`config.mk`:
```
export PLATFORM = asap7
export DESIGN_NAME = alu_cmd_queue
export DESIGN_NICKNAME = d
export VERILOG_FILES = /design/src/rtl/alu_pkg.sv /design/src/rtl/alu_cmd_fifo.sv /design/src/rtl/alu_cmd_queue.sv
export SDC_FILE = /design/constraint.sdc
export NUM_CORES = 1
export LEC_CHECK = 0
export ABC_CLOCK_PERIOD_IN_PS = 280
export BUFFER_PORTS_ARGS = -buffer_cell BUFx2_ASAP7_75t_R
export CORE_MARGIN = 1
export CORE_UTILIZATION = 45
export CORNER = BC
export CTS_BUF_LIST = BUFx8_ASAP7_75t_R
export CTS_CLUSTER_SIZE = 10
export DETAILED_ROUTE_END_ITERATION = 7
export PLACE_DENSITY = 0.72
export SETUP_SLACK_MARGIN = 30.0
export SYNTH_ARGS = -nofsm -noshare
export SYNTH_HDL_FRONTEND = slang
export SYNTH_HIERARCHICAL = 1
export SYNTH_MINIMUM_KEEP_SIZE = 0
export SYNTH_SLANG_ARGS = --single-unit
```
`constraint.sdc`:
```
# times in ps, capacitances in fF
create_clock -name clk -period 280 [get_ports clk]
set_input_delay 28 -clock clk [delete_from_list [all_inputs] [get_ports clk]]
set_output_delay 28 -clock clk [all_outputs]
set_load 2 [all_outputs]
```
`src/rtl/alu_pkg.sv`:
```
// Shared ALU definitions: operand width, op-code type and constants.
package alu_pkg;

    localparam int ALU_WIDTH = 64;

    typedef logic [1:0] alu_op_t;

    localparam alu_op_t ALU_ADD = 2'b00;
    localparam alu_op_t ALU_SUB = 2'b01;
    localparam alu_op_t ALU_AND = 2'b10;
    localparam alu_op_t ALU_XOR = 2'b11;

    // Only the arithmetic ops produce meaningful carry/overflow flags.
    function automatic logic op_has_flags(alu_op_t op);
        return (op == ALU_ADD) || (op == ALU_SUB);
    endfunction

endpackage

```
`src/rtl/alu_cmd_fifo.sv`:
```
// Synchronous FIFO for packed {a, b, op} commands, with full/empty flags and occupancy count.
module alu_cmd_fifo #(
    parameter int DW    = 130,
    parameter int DEPTH = 4
) (
    input  logic                   clk,
    input  logic                   rst,
    input  logic                   push,
    input  logic [DW-1:0]          wdata,
    input  logic                   pop,
    output logic [DW-1:0]          rdata,
    output logic                   full,
    output logic                   empty,
    output logic [$clog2(DEPTH):0] count
);

    localparam int AW = $clog2(DEPTH);

    logic [DW-1:0] mem [DEPTH];
    logic [AW-1:0] wr_ptr;
    logic [AW-1:0] rd_ptr;
    logic          do_push;
    logic          do_pop;

    assign full    = (count == (AW+1)'(DEPTH));
    assign empty   = (count == '0);
    assign do_push = push && !full;
    assign do_pop  = pop && !empty;
    assign rdata   = mem[rd_ptr];

    // NOTE: sequential state uses non-blocking assignments so every register samples pre-edge values.
    always_ff @(posedge clk or posedge rst) begin
        if (rst) begin
            wr_ptr <= '0;
            rd_ptr <= '0;
            count  <= '0;
        end else begin
            if (do_push) wr_ptr <= wr_ptr + AW'(1);
            if (do_pop)  rd_ptr <= rd_ptr + AW'(1);
            if (do_push && !do_pop)
                count <= count + (AW+1)'(1);
            else if (do_pop && !do_push)
                count <= count - (AW+1)'(1);
        end
    end

    // NOTE: the storage array is not reset; count alone decides which entries are valid.
    always_ff @(posedge clk) begin
        if (do_push) mem[wr_ptr] <= wdata;
    end

endmodule

```
`src/rtl/alu_cmd_queue.sv`:
```
// Command FIFO + issue stage feeding an external combinational ALU, with a registered result stage.
// Optional sticky carry/overflow flags are built when ALU_CMDQ_STICKY_EN is defined.
module alu_cmd_queue
    import alu_pkg::*;
#(
    parameter int WIDTH = ALU_WIDTH,
    parameter int DEPTH = 4
) (
    input  logic                   clk,
    input  logic                   rst,
    input  logic                   in_valid,
    output logic                   in_ready,
    input  logic [WIDTH-1:0]       in_a,
    input  logic [WIDTH-1:0]       in_b,
    input  alu_op_t                in_op,
    output logic [WIDTH-1:0]       alu_a,
    output logic [WIDTH-1:0]       alu_b,
    output alu_op_t                alu_control,
    input  logic [WIDTH-1:0]       alu_result,
    input  logic                   alu_carry,
    input  logic                   alu_of,
    output logic                   out_valid,
    input  logic                   out_ready,
    output logic [WIDTH-1:0]       out_result,
    output logic                   out_carry,
    output logic                   out_of,
    output logic [$clog2(DEPTH):0] count
`ifdef ALU_CMDQ_STICKY_EN
    ,
    input  logic                   sticky_clr,
    output logic                   sticky_carry,
    output logic                   sticky_of
`endif
);

    localparam int DW = 2*WIDTH + 2;

    logic [DW-1:0]    head;
    logic [WIDTH-1:0] head_a;
    logic [WIDTH-1:0] head_b;
    alu_op_t          head_op;
    logic             full;
    logic             empty;
    logic             fire;
    logic             masked_carry;
    logic             masked_of;

    assign in_ready = !full;
    assign fire     = !empty && (!out_valid || out_ready);
    assign {head_a, head_b, head_op} = head;

    alu_cmd_fifo #(.DW(DW), .DEPTH(DEPTH)) u_fifo (
        .clk   (clk),
        .rst   (rst),
        .push  (in_valid && in_ready),
        .wdata ({in_a, in_b, in_op}),
        .pop   (fire),
        .rdata (head),
        .full  (full),
        .empty (empty),
        .count (count)
    );

    // NOTE: every always_comb output gets a default first, so no path can infer a latch.
    always_comb begin
        alu_a       = '0;
        alu_b       = '0;
        alu_control = ALU_ADD;
        if (!empty) begin
            alu_a       = head_a;
            alu_b       = head_b;
            alu_control = head_op;
        end
    end

    assign masked_carry = alu_carry && op_has_flags(alu_control);
    assign masked_of    = alu_of && op_has_flags(alu_control);

    always_ff @(posedge clk or posedge rst) begin
        if (rst) begin
            out_valid  <= 1'b0;
            out_result <= '0;
            out_carry  <= 1'b0;
            out_of     <= 1'b0;
        end else if (fire) begin
            out_valid  <= 1'b1;
            out_result <= alu_result;
            out_carry  <= masked_carry;
            out_of     <= masked_of;
        end else if (out_ready) begin
            out_valid  <= 1'b0;
        end
    end

`ifdef ALU_CMDQ_STICKY_EN
    // A set in the same cycle as a clear wins.
    always_ff @(posedge clk or posedge rst) begin
        if (rst) begin
            sticky_carry <= 1'b0;
            sticky_of    <= 1'b0;
        end else begin
            if (fire && masked_carry) sticky_carry <= 1'b1;
            else if (sticky_clr)      sticky_carry <= 1'b0;
            if (fire && masked_of)    sticky_of    <= 1'b1;
            else if (sticky_clr)      sticky_of    <= 1'b0;
        end
    end
`endif

endmodule
```
---- Word-level counts from Yosys, hierarchy flattened ----
Memory sizes are Yosys's and may differ from the RTL's.
Cells that the tools add are included.
word-level totals
  logic and storage cells ................. 42
  bits in writable memories ............... 520
  memories ................................ 1
  output and inout bits ................... 201
  register bits ........................... 74
  input bits .............................. 200
memory list
  name        words  width  read ports  clocked after Yosys merged registers in  wr ports  line                text
  u_fifo.mem  4      130    1           0                                        1         alu_cmd_fifo.sv:19  logic [DW-1:0] mem [DEPTH];
operators by class
  reductions and logical operators ........ 19
  mux-type cells .......................... 9
  equal/unequal tests ..................... 2
  add/sub/neg operators ................... 4
operators with widths
  cell                                                                   count
  64-bit 2-to-1 mux                                                      2
  1-bit logical AND                                                      8
  3-bit 2-to-1 mux                                                       2
  1-bit zero test                                                        5
  2-bit by 1-bit adder with 2-bit output, second input constant          2
  1-bit 2-to-1 mux                                                       4
  2-bit nonzero test                                                     2
  3-bit by 1-bit adder with 3-bit output, second input constant          1
  3-bit equality test, second input constant                             1
  3-bit zero test                                                        1
  3-bit by 1-bit subtractor with 3-bit output, second input constant     1
  2-bit by 1-bit equality test with 1-bit output, second input constant  1
  2-bit zero test                                                        1
  1-bit logical OR                                                       2
  2-bit 2-to-1 mux                                                       1

---- Logic depth before layout (Yosys ltp) ----
Gate-level depths: netlist of run 1.
  depth after elaboration ................. 8
  depth in mapped cells ................... 12
  mapped depth without buffers ............ 8

---- Hierarchy ----
The synthesis of run 1 kept the hierarchy.
modules (own cells, without submodules)
  module         cells an instance  area an instance (µm²)  instances  sequential area each (µm²)
  alu_cmd_fifo   2737               348.054                 1          154.286
  alu_cmd_queue  441                55.856                  1          25.398

---- Worst setup path before layout of run 1 ----
No wires, ideal clock.
  path type ............................... flip-flop to flip-flop
  from .................................... register u_fifo.count[0]
  to ...................................... memory u_fifo.mem[0][100]
  setup time .............................. 7.0 ps
  slack ................................... 25.9 ps
  period minus slack after synthesis ...... 254.1 ps
  path buffers ............................ 4
  cell stages (with the launch flop) ...... 13
  arrival time ............................ 247.0 ps
  required time ........................... 273.0 ps
  cells stage by stage .................... DFFASRHQNx1 > NAND2x2 > NOR2x1 > INVx1 > AND2x2 > BUFx6f > AND2x2 > OA211x2 > BUFx6f > BUFx12f > BUFx12f > NOR2x1 > AO21x2
on the way
  cells in the longest elaborated chain, start to end .. 6
ends and longest elaborated chain
  item                                      line                 text
  start, declared                           alu_cmd_fifo.sv:14   output logic [$clog2(DEPTH):0] count
  start signal, assigned                    alu_cmd_fifo.sv:41   count <= count + (AW+1)'(1);
  start signal, assigned                    alu_cmd_fifo.sv:43   count <= count - (AW+1)'(1);
  3-bit equality test *                     alu_cmd_fifo.sv:25   assign full = (count == (AW+1)'(DEPTH));
  named net full                            alu_cmd_queue.sv:42  logic full;
  1-bit zero test *                         alu_cmd_queue.sv:48  assign in_ready = !full;
  named net in_ready                        alu_cmd_queue.sv:12  output logic in_ready,
  1-bit logical AND                         alu_cmd_queue.sv:55  .push (in_valid && in_ready),
  1-bit logical AND *                       alu_cmd_fifo.sv:27   assign do_push = push && !full;
  1-bit 2-to-1 mux *                        alu_cmd_fifo.sv:49   if (do_push) mem[wr_ptr] <= wdata;
  1-bit 2-to-1 mux (implied by the code) *  alu_cmd_fifo.sv:49
  end, declared                             alu_cmd_fifo.sv:19
The timed path passes the listed nets; every way through them passes the cells marked *.

---- Final worst setup path of run 1 ----
  from .................................... register u_fifo.rd_ptr[0]
  to ...................................... output port alu_b[18]
on the way
  cells in the longest elaborated chain, start to end .. 2
ends and longest elaborated chain
  item                    line                 text
  start, declared         alu_cmd_fifo.sv:21   logic [AW-1:0] rd_ptr;
  start signal, assigned  alu_cmd_fifo.sv:39   if (do_pop) rd_ptr <= rd_ptr + AW'(1);
  memory 4 x 130 bit      --
  named net head[20]      alu_cmd_queue.sv:38  logic [DW-1:0] head;
  64-bit 2-to-1 mux       alu_cmd_queue.sv:69  if (!empty) begin
  end, declared           alu_cmd_queue.sv:17  output logic [WIDTH-1:0] alu_b,
The timed path passes the listed nets, and every way through them passes these cells.

==> results_dict.tcl, run 1 <==
set metrics [dict create \
    die-area_um2 1020 \
    whs_path_depth 6 \
    netlist_area_um2 404 \
    pin_count 401 \
    fin_crit_ps 309 \
    path_cells "BUFx10, BUFx16f, NAND2x1, OA211x2, AO21x1, AND2x2, BUFx2" \
    hp-class "primary input to register" \
    rsz0062_at_grt "yes" \
    drc_errors 0 \
    violations "setup timing" \
    max_cap_violations 0 \
    multiInputGateArea_um2 188 \
    track_usage 0.107 \
    p_leak_uw 0.314 \
    grt_pass1_vias 28000 \
    r2r-start "u_fifo/count[1]" \
    slowest_stage "DFFASRHQNx1" \
    regArea_um2 180 \
    synth_cell_types 25 \
    dpl_cell_area_um2 433 \
    wl_um 9840 \
    fillCellCount 4260 \
    async_flop_share 0.125 \
    ir_worst_vdd_mv 9.80 \
    nNetsFinal 4440 \
    cts_sinks 594 \
    crit_cells 7 \
    worstRegToRegCells 10 \
    clkTransAtPathRegs_ps 11 \
    wl_m2_um 3980 \
    placedCellCount 3781 \
    rows 110 \
    cp-endpoint "alu_b[18]" \
    synth_flop_cell "DFFHQNx1" \
    rrSetupSlack_ps 25 \
    dr_wl_m3_um 4600 \
    avgSynthCellArea_um2 0.127 \
    grt_max_degree 68 \
    grt_pass1_wl_um 14500 \
    cp_top_family "buffers and inverters" \
    antenna_left 0 \
    fin_worst_skew_ps 4.02 \
    die_w_um 32.0 \
    synthCells 3178 \
    avgRoutedWirePerCell_um 2.16 \
    initial_utilization 0.455 \
    core_area_um2 889 \
    cp-start-kind "register" \
    vias 31300 \
    wl_m4_um 969 \
    crit_start "u_fifo/rd_ptr[0]" \
    power_density_nw_per_um2 44300 \
    root_buffer "BUFx8" \
    cts_tree "built" \
    slew_headroom 0.549 \
    setup_ws_ps -29.5 \
    portBuffers 400 \
    grt-ovfl-total 0 \
    die_h_um 32.0 \
    power.total_uw 22600 \
    tightestPinTransition_ps 144 \
    hold_violations 0 \
    drive_above_1_share 0.454 \
    htree_levels 3 \
    cts_buffer_depth 3 \
    dp_hpwl_um 5790 \
    critPathBufInv 3 \
    max_stage_delay_ps 48 \
    drtPass1Iterations 4 \
    ys_seq_area_frac 0.445 \
    status "finished with violations" \
    slew_viol_final 0 \
    detail_route.iter0.violations 640 \
    max_freq_mhz 3230 \
    clock_latency_ps 68 \
    crit_fanout 45 \
    ys_warn_count 33 \
    design_area_um2 511 \
    required_ps 252 \
    cts-buffers-inserted 72 \
    diodes 0 \
    fin_crit_sh 1.11 \
    synth-seq-cells 594 \
    r2r-end "u_fifo/mem[3][106]" \
    path_class "register to output port" \
    finalSetupViolCount 128 \
    crit_arrival_ps 281 \
    cp-end-kind "output port" \
    gp_congestion 0.549 \
    final_cell_count_no_fill 4551 \
    avgViaCountPerCell 6.87 \
    area_delta_synth_final_pct 26.6 \
]
[worst reg2reg max path: cells and delay by family, from the launching register on]
family                 cells  stage delay, ps
buffers and inverters      4              69
AND/OR/NAND/NOR            4              78
flip-flops                 1              44
AO/OA/AOI/OAI              2              57
[metrics by stage]
stage	hold slack, ps	setup slack [ps]	TNS, ps	util
after floorplan	25.4	30.9	0	-
after global placement	38.0	36.0	0	0.487
after detailed placement	38.6	33.6	0	0.487
after CTS	0.641	-18.1	-1273	0.561
after global routing	3.73	-28.8	-2744	0.575
final	8.98	-29.5	-1415	0.575
[cells in the final DEF, fill, tap and decap left out, drive strengths merged]
| master | Yosys | final |
|---|---|---|
| OR2 | 2 | 2 |
| INV | 341 | 372 |
| NOR2 | 396 | 396 |
| XNOR2 | 3 | 3 |
| OA211 | 135 | 135 |
| DFFASRHQN | 74 | 74 |
| OR3 | 69 | 69 |
| OA21 | 195 | 195 |
| AND2 | 132 | 132 |
| XOR2 | 2 | 2 |
| TIEHI | 2 | 74 |
| OAI21 | 3 | 3 |
| AND3 | 133 | 133 |
| OR4 | 2 | 2 |
| AO21 | 652 | 652 |
| DFFHQN | 520 | 520 |
| BUF | 253 | 1247 |
| NAND2 | 264 | 264 |
[cell type report]
type,count,share of cell area
clock buffer,78,0.0267
clock inverter,31,0.00297
inverter,341,0.0295
multi-input combinational,1988,0.367
sequential,594,0.351
tap,276,0.0157
tie,74,0.00633
timing repair buffer,1169,0.200
[what timing repair did]
action / in CTS / in global routing
gates cloned: 6 / 21
pin swaps: 47 / 35
hold endpoints to repair: 633 / 1
gates resized for setup: 129 / 192
hold buffers: 595 / 1
setup buffers: 13 / 25
setup endpoints to repair: 130 / 454
[cell usage after synthesis (3+ instances only)]
library cell	instances	area, µm²
DFFHQNx1	520	152
AO21x1	464	40.6
NOR2x1	394	34.5
INVx1	341	14.9
NAND2x1	262	22.9
OA21x2	195	19.9
AO21x2	188	19.2
BUFx2	142	10.4
OA211x2	135	15.7
AND3x1	133	11.6
AND2x2	132	11.5
DFFASRHQNx1	74	28.1
OR3x1	69	6.04
BUFx3	54	4.72
BUFx6f	30	4.37
BUFx12f	17	4.46
BUFx4f	10	1.17
OAI21x1	3	0.350
XNOR2x2	3	0.481
[worst min-delay path by stage]
stage	start	to	slack (ps)
final	alu_carry	out_carry	9
after global routing	alu_carry	out_carry	4
after CTS	alu_carry	out_carry	0.6
after detailed placement	out_carry	out_carry	39
after global placement	out_carry	out_carry	38
after floorplan	rst	u_fifo/count[0]	25
[report_power, final]
group,internal [µW],total (µW),switching (µW)
sequential,6200,7250,1050
combinational,7270,13000,5680
clock,1280,2420,1140
[registers in the layout (all words and copies together), names as in the netlist]
| name | count |
|---|---|
| u_fifo/mem | 520 |
| out_result | 64 |
| u_fifo/count | 3 |
| u_fifo/rd_ptr | 2 |
| u_fifo/wr_ptr | 2 |
| out_carry | 1 |
| out_of | 1 |
| out_valid | 1 |
[cells by family (layout without fill, tap and decap cells)]
family | count (synthesis) | in the layout | share of synthesized area
and+or+nand+nor | 998 | 998 | 0.217
AOI/OAI and AO/OA | 985 | 985 | 0.237
DFF | 594 | 594 | 0.445
buffers and inverters | 594 | 1619 | 0.0990
xor gates and xnor gates | 5 | 5 | 0.00199
other | 2 | 74 | 0.000217
[routing by layer]
layer / GRT usage / vias to the layer above / share of wire
M1: - / 12300 / -
M2: 0.261 / 16700 / 0.40
M3: 0.210 / 1923 / 0.47
M4: 0.0264 / 283 / 0.098
M5: 0.0259 / 0 / 0.029
M6: 0 / 0 / 0
M7: 0 / - / 0
Power figures use the tool's default switching activity.
==> inputs of run 2 (changes only) <==
--- a/config.mk
+++ b/config.mk
@@ -10,7 +10,6 @@
 export CORE_MARGIN = 1
 export CORE_UTILIZATION = 45
 export CORNER = BC
-export CTS_BUF_LIST = BUFx8_ASAP7_75t_R
 export CTS_CLUSTER_SIZE = 10
 export DETAILED_ROUTE_END_ITERATION = 7
 export PLACE_DENSITY = 0.72
==> results_dict.tcl, run 2 (same netlist as run 1, synthesis figures left out) <==
set metrics [dict create \
    fin_crit_ps 303 \
    grt-ovfl-total 0 \
    whs_path_depth 5 \
    avgRoutedWirePerCell_um 2.20 \
    design_area_um2 531 \
    p_leak_uw 0.334 \
    die_h_um 32.0 \
    grt_pass1_wl_um 14900 \
    avgViaCountPerCell 6.85 \
    required_ps 252 \
    clock_latency_ps 74 \
    slew_viol_final 0 \
    cts_buffer_depth 3 \
    wl_um 10200 \
    max_cap_violations 0 \
    htree_levels 3 \
    worstHoldEndpoint "u_fifo/mem[3][55]" \
    r2r-start "u_fifo/count[1]" \
    dr_wl_m3_um 4830 \
    violations "setup timing" \
    cts_tree "built" \
    root_buffer "BUFx8" \
    hp-class "primary input to register" \
    fin_worst_skew_ps 6.44 \
    finalSetupViolCount 130 \
    cts_sinks 594 \
    path_class "register to output port" \
    slew_headroom 0.541 \
    reg_top3 "u_fifo/mem (520), out_result (64), u_fifo/count (3)" \
    initial_utilization 0.455 \
    cp-start-kind "register" \
    r2r-end "u_fifo/mem[2][83]" \
    antenna_left 0 \
    diodes 0 \
    track_usage 0.110 \
    setup_ws_ps -23.0 \
    cts-buffers-inserted 69 \
    largest_reg_flops 520 \
    drive_above_1_share 0.474 \
    gp_congestion 0.549 \
    layout_commonest_cell "BUFx2" \
    pin_count 401 \
    area_delta_synth_final_pct 31.4 \
    crit_fanout 24 \
    pre_cts_ws_ps 33.6 \
    worstRegToRegCells 11 \
    grt_max_degree 68 \
    core_area_um2 889 \
    status "finished with violations" \
    top_register "u_fifo/mem" \
    detail_route.iter0.violations 604 \
    grt_pass1_vias 28800 \
    dp_hpwl_um 5790 \
    cp-end-kind "output port" \
    rrSetupSlack_ps 25 \
    clkTransAtPathRegs_ps 9 \
    power.total_uw 24200 \
    fin_crit_sh 1.08 \
    final_cell_mix "1,027 x BUFx2, 520 x DFFHQNx1, 460 x AO21x1" \
    wl_m4_um 1070 \
    crit_arrival_ps 275 \
    power_density_nw_per_um2 45600 \
    die-area_um2 1020 \
    nNetsFinal 4550 \
    tightestPinTransition_ps 147 \
    die_w_um 32.0 \
    vias 31800 \
    hold_violations 0 \
    wl_m2_um 3980 \
    drc_errors 0 \
    rsz0062_at_grt "yes" \
    drtPass1Iterations 4 \
    hold_ws_ps 6.18 \
    dpl_cell_area_um2 433 \
    portBuffers 400 \
    ir_worst_vdd_mv 11.3 \
    hp-start "in_b[53]" \
    max_freq_mhz 3300 \
    rows 110 \
]
[run 2: repair_timing]
action / CTS / global route
setup buffers: 13 / 21
hold buffers: 700 / 0
gates cloned: 5 / 35
setup endpoints to repair: 130 / 387
pin swaps: 42 / 52
resized for setup: 101 / 281
endpoints found under the hold margin: 636 / 0
[run 2: stage by stage]
stage,cells,util,TNS (ps)
detailed placement,3781,0.487,0
global route,4644,0.597,-3753
global placement,3781,0.487,0
finish,4644,0.597,-2102
floorplan,3250,-,0
CTS,4588,0.578,-2329
[run 2: area by class of cell]
cell class	instances	area (µm²)
Tap cell	276	8.05
Clock buffer	82	22.0
Fill cell	4118	358
Multi-Input combinational cell	1988	189
Tie cell	74	3.24
Inverter	341	15.1
Clock inverter	7	2.14
Timing Repair Buffer	1282	112
Sequential cell	594	180
[run 2: critical path: stages, from the launching register on]
cell	delay [ps]
DFFASRHQNx1	52
BUFx6f	20
BUFx3	17
BUFx16f	17
NAND2x1	8
OA211x2	27
AO21x1	18
AND2x4	15
BUFx2	15
[run 2: routing by layer]
layer  GRT usage  up-vias  share of wire
M3         0.220     2025           0.47
M2         0.263    16900           0.39
M5        0.0253        0          0.032
M1             -    12600              -
M4        0.0290      299           0.10
M6             0        0              0
M7             0        -              0
[run 2: power by group]
group          switching [µW]  internal, µW  leakage [µW]
Sequential               1070          6220        0.0901
Clock                    1400          2230        0.0231
Combinational            5780          7500         0.221
[run 2: worst max path at each step]
stage,start,endpoint,depth (start not counted)
after global routing,u_fifo/rd_ptr[0],alu_b[6],8
after detailed placement,u_fifo/count[2],alu_b[28],6
after CTS,u_fifo/rd_ptr[0],alu_a[10],7
after global placement,u_fifo/count[0],u_fifo/mem[2][19],10
after floorplan,u_fifo/count[0],u_fifo/mem[0][100],12
final,u_fifo/rd_ptr[0],alu_b[6],8
==> inputs of run 3 (changes only) <==
--- a/config.mk
+++ b/config.mk
@@ -7,13 +7,13 @@
 export LEC_CHECK = 0
 export ABC_CLOCK_PERIOD_IN_PS = 280
 export BUFFER_PORTS_ARGS = -buffer_cell BUFx2_ASAP7_75t_R
-export CORE_MARGIN = 1
 export CORE_UTILIZATION = 45
 export CORNER = BC
 export CTS_CLUSTER_SIZE = 10
 export DETAILED_ROUTE_END_ITERATION = 7
 export PLACE_DENSITY = 0.72
 export SETUP_SLACK_MARGIN = 30.0
+export SKIP_LAST_GASP = 1
 export SYNTH_ARGS = -nofsm -noshare
 export SYNTH_HDL_FRONTEND = slang
 export SYNTH_HIERARCHICAL = 1
==> results_dict.tcl, run 3 (same netlist as run 1, synthesis figures left out) <==
set metrics [dict create \
    root_buffer "BUFx8" \
    core_area_um2 889 \
    cts-buffers-inserted 69 \
    final_cell_count_no_fill 4675 \
    initial_utilization 0.455 \
    wl_m4_um 1100 \
    crit_fanout 45 \
    cts_tree "built" \
    cts_buffer_depth 3 \
    max_freq_mhz 3030 \
    path_cells "BUFx3, BUFx12f, BUFx12f, NAND2x1, OA211x2, AO21x1, AND2x2, BUFx2" \
    crit_arrival_ps 302 \
    gp_congestion 0.549 \
    status "finished with violations" \
    required_ps 252 \
    dp_hpwl_um 5790 \
    detail_route.iter0.violations 608 \
    path_class "register to output port" \
    fin_worst_skew_ps 6.26 \
    fin_crit_ps 330 \
    hp-class "primary input to register" \
    worstHoldEndpoint "u_fifo/mem[0][34]" \
    worstRegToRegCells 12 \
    fillCellCount 4094 \
    clock_latency_ps 74 \
    pre_cts_ws_ps 33.6 \
    diodes 0 \
    max_cap_violations 0 \
    placedCellCount 3781 \
    grt-ovfl-total 0 \
    max_stage_delay_ps 45 \
    dr_wl_m3_um 4960 \
    cp-start-kind "register" \
    dpl_cell_area_um2 433 \
    clkTransAtPathRegs_ps 10 \
    rsz0062_at_grt "yes" \
    grt_pass1_wl_um 14900 \
    wl_m2_um 4100 \
    slowest_stage "DFFASRHQNx1" \
    slew_headroom 0.551 \
    violations "setup timing" \
    cts_sinks 594 \
    largest_reg_flops 520 \
    drive_above_1_share 0.477 \
    fin_crit_sh 1.18 \
    top_register "u_fifo/mem" \
    vias 32200 \
    die_w_um 32.0 \
    design_area_um2 537 \
    grt_pass1_vias 28600 \
    ir_worst_vdd_mv 11.7 \
    reg_top3 "u_fifo/mem (520), out_result (64), u_fifo/count (3)" \
    drc_errors 0 \
    rows 110 \
    slew_viol_final 0 \
    wl_um 10500 \
    power_density_nw_per_um2 45400 \
    pin_count 401 \
    track_usage 0.110 \
    portBuffers 400 \
    p_leak_uw 0.341 \
    grt_max_degree 68 \
    die_h_um 32.0 \
    hold_violations 0 \
    nNetsFinal 4581 \
    hp-start "in_b[32]" \
    rrSetupSlack_ps 26 \
    setup_ws_ps -50.0 \
    crit_path_frequent_cell "BUFx12f" \
    avgViaCountPerCell 6.90 \
    cp-end-kind "output port" \
    hold_ws_ps 7.03 \
    drtPass1Iterations 4 \
    r2r-end "u_fifo/mem[2][54]" \
    avgRoutedWirePerCell_um 2.24 \
    htree_levels 3 \
    r2r-start "u_fifo/count[1]" \
    finalSetupViolCount 123 \
    layout_commonest_cell "BUFx2" \
    antenna_left 0 \
    area_delta_synth_final_pct 32.9 \
    die-area_um2 1020 \
    final_cell_mix "1,044 x BUFx2, 520 x DFFHQNx1, 461 x AO21x1" \
    whs_path_depth 5 \
    tightestPinTransition_ps 144 \
]
run 3: per-layer routing:
metal	vias up	track usage	part of all wire
M3	2104	0.219	0.47
M6	0	0	0
M2	17200	0.262	0.39
M5	0	0.0254	0.031
M1	12600	-	-
M4	312	0.0295	0.10
M7	-	0	0
run 3: stage by stage:
stage	TNS (ps)	total power, µW	utilization
detailed placement	0	18300	0.487
finish	-2936	24300	0.604
global route	-4305	25000	0.604
floorplan	0	16500	-
global placement	0	18200	0.487
CTS	-2424	22700	0.575
run 3: repair_timing:
item                                    CTS  global route
hold buffers                            676             0
endpoints found under the setup margin  130           495
gates cloned                              5            50
pin swaps                                39            61
resized for setup                        67           306
setup buffers                            13            61
endpoints found under the hold margin   635             0
run 3: area by class of cell:
cell class	count	area, µm²	area share
Multi-Input combinational cell	1988	189	0.351
Sequential cell	594	180	0.335
Timing Repair Buffer	1313	118	0.220
Clock buffer	82	22.0	0.0410
Inverter	341	15.1	0.0281
Tap cell	276	8.05	0.0150
Tie cell	74	3.24	0.00603
Clock inverter	7	2.14	0.00399
run 3: how the worst max path moves through the flow:
stage | slack [ps] | startpoint | to | cells past startpoint
CTS | -26 | u_fifo/rd_ptr[0] | alu_a[10] | 7
finish | -50 | u_fifo/rd_ptr[0] | alu_b[22] | 8
global placement | 36 | u_fifo/count[0] | u_fifo/mem[2][19] | 10
detailed placement | 34 | u_fifo/count[2] | alu_b[28] | 6
global route | -42 | u_fifo/rd_ptr[1] | alu_b[24] | 7
floorplan | 31 | u_fifo/count[0] | u_fifo/mem[0][100] | 12
run 3: where the power goes:
part	internal [µW]	total, µW	switching, µW
clock network	2230	3640	1410
registers	6220	7290	1070
logic	7580	13400	5840
run 3: critical path, delay by kind of cell (launching register included):
family,cells,cell delay [ps]
flops,1,45
compound gates,2,36
buf+inv,4,70
simple gates,2,37
